==> config.mk <==
export PLATFORM = asap7
export DESIGN_NAME = switch_debounce4
export DESIGN_NICKNAME = d
export VERILOG_FILES = /design/src/rtl/switch_debounce4.sv
export SDC_FILE = /design/constraint.sdc
export NUM_CORES = 1
export LEC_CHECK = 0
export CORE_ASPECT_RATIO = 0.6
export CORE_MARGIN = 1
export CORE_UTILIZATION = 65
export CORNER = WC
export CTS_CLUSTER_DIAMETER = 40
export DETAILED_ROUTE_END_ITERATION = 10
export DONT_BUFFER_PORTS = 1
export GPL_TIMING_DRIVEN = 0
export MAX_ROUTING_LAYER = M5
export PLACE_DENSITY_LB_ADDON = 0.12
export SLEW_MARGIN = 15
export SYNTH_ARGS = -nofsm -noshare
export SYNTH_HDL_FRONTEND = slang
export SYNTH_SLANG_ARGS = --single-unit
export TNS_END_PERCENT = 10
==> constraint.sdc <==
# times in ps, capacitances in fF
create_clock -name clk -period 799 [get_ports clk]
set_input_delay 119.85 -clock clk [delete_from_list [all_inputs] [get_ports clk]]
set_output_delay 119.85 -clock clk [all_outputs]
set_load 2 [all_outputs]
==> src/rtl/switch_debounce4.sv <==
// Slide-switch conditioner: two-flop synchronizer plus a per-bit debounce counter
// feeding a registered 4-bit value, a change strobe and a settled flag.
module switch_debounce4 #(
  parameter int unsigned DEBOUNCE_CYCLES = 500000
) (
  input  logic       clk,
  input  logic       rst,
  input  logic [3:0] sw_in,
  output logic [3:0] numero,
  output logic       changed,
  output logic       stable
);

  localparam int unsigned N_BITS = 4;
  localparam int unsigned CNT_W  = $clog2(DEBOUNCE_CYCLES);
  localparam logic [CNT_W-1:0] CNT_MAX = CNT_W'(DEBOUNCE_CYCLES - 1);

  logic [N_BITS-1:0] sync1_q, sync2_q;
  logic [N_BITS-1:0] numero_q, numero_d;
  logic              changed_q, changed_d;
  logic [CNT_W-1:0]  cnt_q [N_BITS];
  logic [CNT_W-1:0]  cnt_d [N_BITS];
  logic              cnt_idle_c;

  // A bit flips only after its synchronized level has disagreed for DEBOUNCE_CYCLES edges.
  always_comb begin
    numero_d = numero_q;
    for (int i = 0; i < N_BITS; i++) begin
      cnt_d[i] = '0;
      if (sync2_q[i] != numero_q[i]) begin
        if (cnt_q[i] == CNT_MAX) begin
          numero_d[i] = sync2_q[i];
        end else begin
          cnt_d[i] = cnt_q[i] + CNT_W'(1);
        end
      end
    end
    changed_d = |(numero_d ^ numero_q);
  end

  always_comb begin
    cnt_idle_c = 1'b1;
    for (int i = 0; i < N_BITS; i++) begin
      if (cnt_q[i] != '0) begin
        cnt_idle_c = 1'b0;
      end
    end
  end

  always_ff @(posedge clk) begin
    if (rst) begin
      sync1_q   <= '0;
      sync2_q   <= '0;
      numero_q  <= '0;
      changed_q <= 1'b0;
      for (int i = 0; i < N_BITS; i++) begin
        cnt_q[i] <= '0;
      end
    end else begin
      sync1_q   <= sw_in;
      sync2_q   <= sync1_q;
      numero_q  <= numero_d;
      changed_q <= changed_d;
      for (int i = 0; i < N_BITS; i++) begin
        cnt_q[i] <= cnt_d[i];
      end
    end
  end

  assign numero  = numero_q;
  assign changed = changed_q;
  assign stable  = (sync2_q == numero_q) && cnt_idle_c;

endmodule
Word-level counts from Yosys, hierarchy flattened:

Memories as Yosys holds them, arrays and structs flattened.
Index checks and enable logic that the tools add are counted.

* logic and storage cells: 56
* register bits after elaboration: 13
* latch bits: 0
* input bits: 6
* bits in writable memories: 76
* bits in read-only memories: 0
* memories kept: 1
* output and inout bits: 6

* bitwise gates (word level): 5
* shift-type cells: 0
* reductions and logical operators: 6
* eq/ne operators: 9
* divide/modulo/power cells: 0
* mux-type cells: 27
* multiply operators: 0
* order comparisons: 0
* add/sub/neg operators: 4

Memory list
* cnt_q: words 4, width 19, read ports 4, clocked after Yosys merged registers in 0, wr ports 4, RTL line 21 `logic [CNT_W-1:0] cnt_q [N_BITS];`

Operator list (count)
* $mux 19: 12
* $add 19x1->19 const B: 4
* $eq 19x19->1 const B: 4
* $reduce_bool 19->1: 4
* $mux 1: 15
* $eq 4x4->1: 1
* $ne 1x1->1: 4
* $or 1x1->1: 4
* $reduce_or 4->1: 1
* $xor 4x4->4: 1
* $logic_and 1x1->1: 1

Depth between registers and ports, before layout:

Gate-level depths: netlist of run 1.

* word-level depth: 6
* depth in mapped cells: 7
* gate-level depth less buffers: 5

Worst setup path before layout of run 1:

No wires, ideal clock.

* kind: register to register
* start point: memory cnt_q[1][0] (netlist name)
* end point: memory cnt_q[1][18] (netlist name)
* slack: 293.0 ps
* setup time: 27.6 ps
* stages on the path, launching flop included: 7
* required time: 771.4 ps
* data arrival time: 478.3 ps
* period minus slack after synthesis: 506.0 ps
* buffers on the path: 1
* cell sequence: DFFHQNx1 > OR5x1 > BUFx6f > OR5x2 > OR5x1 > XOR2x2 > AND2x4

RTL lines (RTL line)
* start: declaration: 21

==> flow_metrics.env, run 1 <==
export IMPL_status="completed"
export IMPL_whs_ps=24.96
export IMPL_synth_fp_nets=413
export IMPL_grt_use_total_pct=11.16
export IMPL_drt_iter0_markers=63
export IMPL_core_sq_um=84.16
export IMPL_dieHeight_um=9.234
export IMPL_diodes=0
export IMPL_crit_type="flop to primary output"
export IMPL_fin_ws_ps=188.2
export IMPL_utilization_pct=71.19
export IMPL_grt_pass1_wl_um=1449
export IMPL_final_common_cell="DFFHQNx1"
export IMPL_multiInputGateArea_sq_um=29.00
export IMPL_cts_tree="done"
export IMPL_hold_viol_final=0
export IMPL_via_per_inst=7.636
export IMPL_post_drt_wl_per_cell_um=1.851
export IMPL_fin_tns_setup_ps=0
export IMPL_register_area_sq_um=25.95
export IMPL_crit_top_cell="AND4x1"
export IMPL_clk_latency_ps=94
export IMPL_avgSynthCellArea_sq_um=0.1393
export IMPL_cap_violations=0
export IMPL_clock_root_buffer="BUFx4"
export IMPL_power_leakage_nw=798.9
export IMPL_pre_cts_slack_ps=274.5
export IMPL_max_freq_mhz=1637
export IMPL_cp_max_fo=5
export IMPL_cts_htree_levels=3
export IMPL_syn_inst=407
export IMPL_cts_buffer_depth=2
export IMPL_ys_ff_latch=89
export IMPL_numCtsBuffers=9
export IMPL_grt_max_degree=14
export IMPL_max_slew_margin_rel_pct=67.25
export IMPL_yosysUniqueCellTypes=28
export IMPL_setup_viol=0
export IMPL_r2r_slack_ps=270
export IMPL_critPathMaxStageDelay_ps=113
export IMPL_clkTransAtPathRegs_ps=38
export IMPL_synthesis_area_sq_um=56.70
export IMPL_layout_cells_non_filler=475
export IMPL_placed_area_sq_um=58.22
export IMPL_io_buffers=0
export IMPL_dpl_hpwl_um=654.6
export IMPL_grt_overflow_total=0
export IMPL_ctsResizeCount=0
export IMPL_post_route_drc_count=0
export IMPL_drive_gt1_share_pct=24.11
export IMPL_grt_pass1_vias=3147
export IMPL_finalPower_uw=168.4
export IMPL_dieArea_sq_um=129.8
export IMPL_fin_crit_ps=610.8
export IMPL_fp_dieW_um=14.06
export IMPL_crit_chain="AND4x1 -> AND5x1 -> AND4x1 -> AND4x1 -> AND5x1"
export IMPL_rsz0062_at_grt="false"
export IMPL_filler_cell_count=425
export IMPL_ioPinCount=12
export IMPL_irDropWorstVdd_mv=0.8770
export IMPL_ant_nets=0
export IMPL_cts_hold_buf=0
export IMPL_cp_slowest_cell="DFFHQNx1"
export IMPL_dpl_cell_count=459
export IMPL_nets=424
export IMPL_yosysSeqAreaShare_pct=45.77
export IMPL_postCtsSetupRepairBufs=0
export IMPL_syn_to_final_growth_pct=5.656
export IMPL_final_cell_mix="89 x DFFHQNx1, 70 x AND3x1, 47 x NAND2x1, 28 x OR3x1, 19 x OR2x2"
export IMPL_wl_um=879
export IMPL_cts_sinks=89
export IMPL_vias=3627
export IMPL_post_route_period_util_pct=76.44
export IMPL_finClkSkew_ps=6.635
export IMPL_endpoint_kind="primary output"
export IMPL_ys_warn_count=1
export IMPL_stdcell_area_sq_um=59.91
export IMPL_setup_worst_path_start_class="flop"
export IMPL_crit_required_ps=679
export IMPL_row_count=26
export IMPL_powerDensity_nw_per_um2=2812
export IMPL_start_util_pct=67.38
export IMPL_routabilityCongestion=0.5403
export IMPL_drt_pre_antenna_iters=3
export IMPL_worst_pin_slew_ps=104.8
export IMPL_crit_arrival_ps=491
export IMPL_hold_path_class="primary input to flop"
export IMPL_slew_viol_final=0
-- registers in the layout, indices dropped and copies added, names as in the netlist --
name	cells
sync1_q	4
cnt_q	76
numero	4
sync2_q	4
changed	1
-- worst paths after layout --
path,from,to,cells after the start
max,cnt_q[0][8],stable,5
min,sw_in[2],sync1_q[2],1
max reg2reg,cnt_q[1][0],cnt_q[1][18],6
min reg2reg,sync1_q[3],sync2_q[3],1
-- where the power goes --
group	leakage (nW)	switching [mW]	internal, mW	total [mW]
Combinational	546	0.00187	0.00163	0.00405
Sequential	225	0.000527	0.104	0.104
Clock	27.7	0.0324	0.0276	0.0600
-- area by class of cell --
| type | count | area share (%) |
|---|---|---|
| buffer | 15 | 1.971 |
| clock buffer | 15 | 2.701 |
| clock inverter | 1 | 0.1217 |
| inverter | 13 | 0.9491 |
| multi-input combinational | 290 | 48.41 |
| sequential | 89 | 43.32 |
| tap | 52 | 2.531 |
-- cells in the mapped netlist, drive strengths merged --
master	number	share of area [%]
OR4	15	2.8
XOR2	18	5.1
AND3	71	11
AO222	1	0.31
OA21	1	0.18
NAND3	1	0.28
NOR2	10	1.5
AND2	19	3.0
DFFHQN	89	46
AO33	1	0.26
AND5	7	1.4
OAI21	14	2.9
INV	13	1.0
OA211	3	0.62
BUF	15	2.1
AND4	17	3.1
OR5	12	2.5
OR3	28	4.3
XNOR2	4	1.1
NAND2	47	7.3
OR2	19	2.9
NOR3	2	0.57
-- worst max-delay path: cells and delay by family, from the launching register on --
family,cells,cell delay [ps]
AND/OR/NAND/NOR,5,285
flip-flops,1,113
-- cells by family after synthesis --
| group | share of synthesized area [%] |
|---|---|
| AND/OR/NAND/NOR | 40.68 |
| buffers and inverters | 3.086 |
| flip-flops | 45.77 |
| XOR/XNOR | 6.223 |
| AO/OA/AOI/OAI | 4.243 |
-- metal layers --
metal  up-vias  wire, um  track usage (%)
M7           -         0                -
M6           0         0                -
M5           0        13            1.580
M4          15        66            3.157
M3         165       368            13.78
M2        1977       431            23.89
M1        1470         -                -
Note: power is estimated with default switching activity, not from simulation.
==> run 2, diff against run 1 <==
ABC_AREA = 1   (was unset)
CORE_UTILIZATION = 57   (was 65)
clock period = 489 ps   (was 799 ps; I/O delays follow)
==> flow_metrics.env, run 2 <==
export IMPL_status="completed"
export IMPL_avgSynthCellArea_sq_um=0.1290
export IMPL_top_register="cnt_q"
export IMPL_dpl_cell_count=601
export IMPL_finClkSkew_ps=6.626
export IMPL_fin_ws_ps=27.24
export IMPL_fin_crit_ps=461.8
export IMPL_setup_worst_path_start_class="flop"
export IMPL_yosysSeqAreaShare_pct=37.32
export IMPL_ys_flop_type="DFFHQNx1"
export IMPL_power_leakage_nw=943.0
export IMPL_clkTransAtPathRegs_ps=41
export IMPL_fin_tns_setup_ps=0
export IMPL_ys_ff_latch=89
export IMPL_irDropWorstVdd_mv=1.454
export IMPL_clock_root_buffer="BUFx4"
export IMPL_grt_pass1_vias=3918
export IMPL_grt_use_total_pct=10.29
export IMPL_yosysTopAreaCellShare_pct=37.32
export IMPL_final_common_cell="DFFHQNx1"
export IMPL_crit_required_ps=416
export IMPL_ys_warn_count=1
export IMPL_drt_iter0_markers=105
export IMPL_core_sq_um=118.9
export IMPL_drt_pre_antenna_iters=3
export IMPL_cts_buffer_depth=2
export IMPL_dieHeight_um=10.56
export IMPL_grt_overflow_total=0
export IMPL_wl_um=1055
export IMPL_hold_viol_final=0
export IMPL_drive_gt1_share_pct=21.93
export IMPL_syn_inst=539
export IMPL_max_slew_margin_rel_pct=53.57
export IMPL_largest_register_ff_count=76
export IMPL_rsz0062_at_grt="false"
export IMPL_ioPinCount=12
export IMPL_io_buffers=0
export IMPL_numCtsBuffers=9
export IMPL_row_count=31
export IMPL_synth_area_leaders="DFFHQNx1 37%, NAND2x1 8.6%, NOR2x1 8.3%, AND3x1 5.8%, INVx1 4.7%"
export IMPL_synth_fp_nets=545
export IMPL_cap_violations=0
export IMPL_ant_nets=0
export IMPL_syn_to_final_growth_pct=6.605
export IMPL_yosysMostFrequentCell="DFFHQNx1"
export IMPL_synth_common_cells="89 x DFFHQNx1, 75 x INVx1, 68 x NAND2x1, 66 x NOR2x1, 46 x AND3x1"
export IMPL_endpoint_kind="primary output"
export IMPL_start_util_pct=58.49
export IMPL_grt_max_degree=15
export IMPL_worst_pin_slew_ps=148.6
export IMPL_setup_viol=0
export IMPL_yosysUniqueCellTypes=33
export IMPL_post_drt_wl_per_cell_um=1.693
export IMPL_diodes=0
export IMPL_via_per_inst=6.557
export IMPL_hold_path_class="primary input to flop"
export IMPL_m2Wirelength_um=516
export IMPL_pre_cts_slack_ps=74.50
export IMPL_fp_dieW_um=16.26
export IMPL_final_cell_mix="89 x DFFHQNx1, 75 x INVx1, 68 x NAND2x1, 66 x NOR2x1, 46 x AND3x1"
export IMPL_wl_m4_um=56
export IMPL_crit_arrival_ps=388
export IMPL_wl_m3_um=468
export IMPL_synthArstFlopShare_pct=0
export IMPL_cts_sinks=89
export IMPL_slew_viol_final=0
export IMPL_powerDensity_nw_per_um2=4118
export IMPL_max_freq_mhz=2166
export IMPL_clk_latency_ps=94
export IMPL_post_route_period_util_pct=94.43
export IMPL_yosys_area_top_type="DFFHQNx1"
export IMPL_routabilityCongestion=0.6050
export IMPL_synthesis_area_sq_um=69.53
export IMPL_grt_pass1_wl_um=1772
export IMPL_vias=4085
export IMPL_layout_cells_non_filler=623
export IMPL_nets=563
export IMPL_cts_htree_levels=3
export IMPL_dpl_hpwl_um=836.7
export IMPL_post_route_drc_count=0
export IMPL_cp_max_fo=4
export IMPL_cts_tree="done"
export IMPL_dieArea_sq_um=171.6
export IMPL_crit_type="flop to primary output"
run 2: changes by cell type after synthesis, sizes merged, moves of 14 or more:
cell / change
AND3: -16
AOI21: +14
INV: +69
NAND2: +29
NOR2: +69
OR2: -16
OR3: -20
OR4: -14
run 2: cell families (layout without fill, tap and decap cells):
| logic type | after synthesis | after routing | synth area share [%] |
|---|---|---|---|
| compound gates | 51 | 51 | 8.199 |
| flops | 89 | 89 | 37.32 |
| simple gates | 296 | 296 | 44.29 |
| xor+xnor | 16 | 16 | 3.711 |
| buf+inv | 87 | 109 | 6.479 |
run 2: final cells by class:
type	instances	area, sq um
timing repair buffer	7	0.5103
clock buffer	14	2.172
tap	62	1.808
buffer	5	0.7290
clock inverter	1	0.1021
fill	619	44.75
multi-input combinational	363	39.07
inverter	82	3.776
sequential	89	25.95
run 2: stage by stage:
step	power, mW	hold slack, ps	cell area [sq um]	util [%]
2_1_floorplan	0.1848	71.35	69.53	-
3_3_place_gp	0.1856	72.15	71.34	60.01
3_5_place_dp	0.1857	72.62	71.34	60.01
4_1_cts	0.3065	1.404	73.91	62.17
5_1_grt	0.3120	0.2357	74.12	62.36
6_report	0.3053	5.928	74.12	62.36
run 2: power breakdown:
part / internal (mW) / switching, mW
Combinational: 0.00363 / 0.00474
Clock: 0.0698 / 0.0563
Sequential: 0.169 / 0.000723
Total: 0.243 / 0.0618
run 2: timing repair:
action / CTS / global route
hold endpoints to repair: 4 / 3
setup buffers: 0 / 0
hold buffers: 4 / 3
resized for setup: 0 / 0
run 2: critical path, cell delays in order (launching register included):
cell and delay, ps:
DFFHQNx1 109, AND4x1 70, AND4x1 59, NAND2x1 20, NOR3x1 34
run 2: final timing paths:
kind | from | to | slack [ps] | cells after the start
worst max-delay path | cnt_q[0][11] | stable | 27 | 4
worst min-delay path | rst | sync2_q[2] | 6 | 2
worst max register to register | cnt_q[2][9] | cnt_q[2][18] | 68 | 8
worst min register to register | sync1_q[2] | sync2_q[2] | 67 | 1
run 2: routing by layer:
metal	track usage, %	part of all wire [%]	up-vias
M7	-	0	-
M6	-	0	0
M5	1.323	1.3	0
M4	2.752	5.3	17
M3	14.29	44	106
M2	20.23	49	2218
M1	-	-	1744
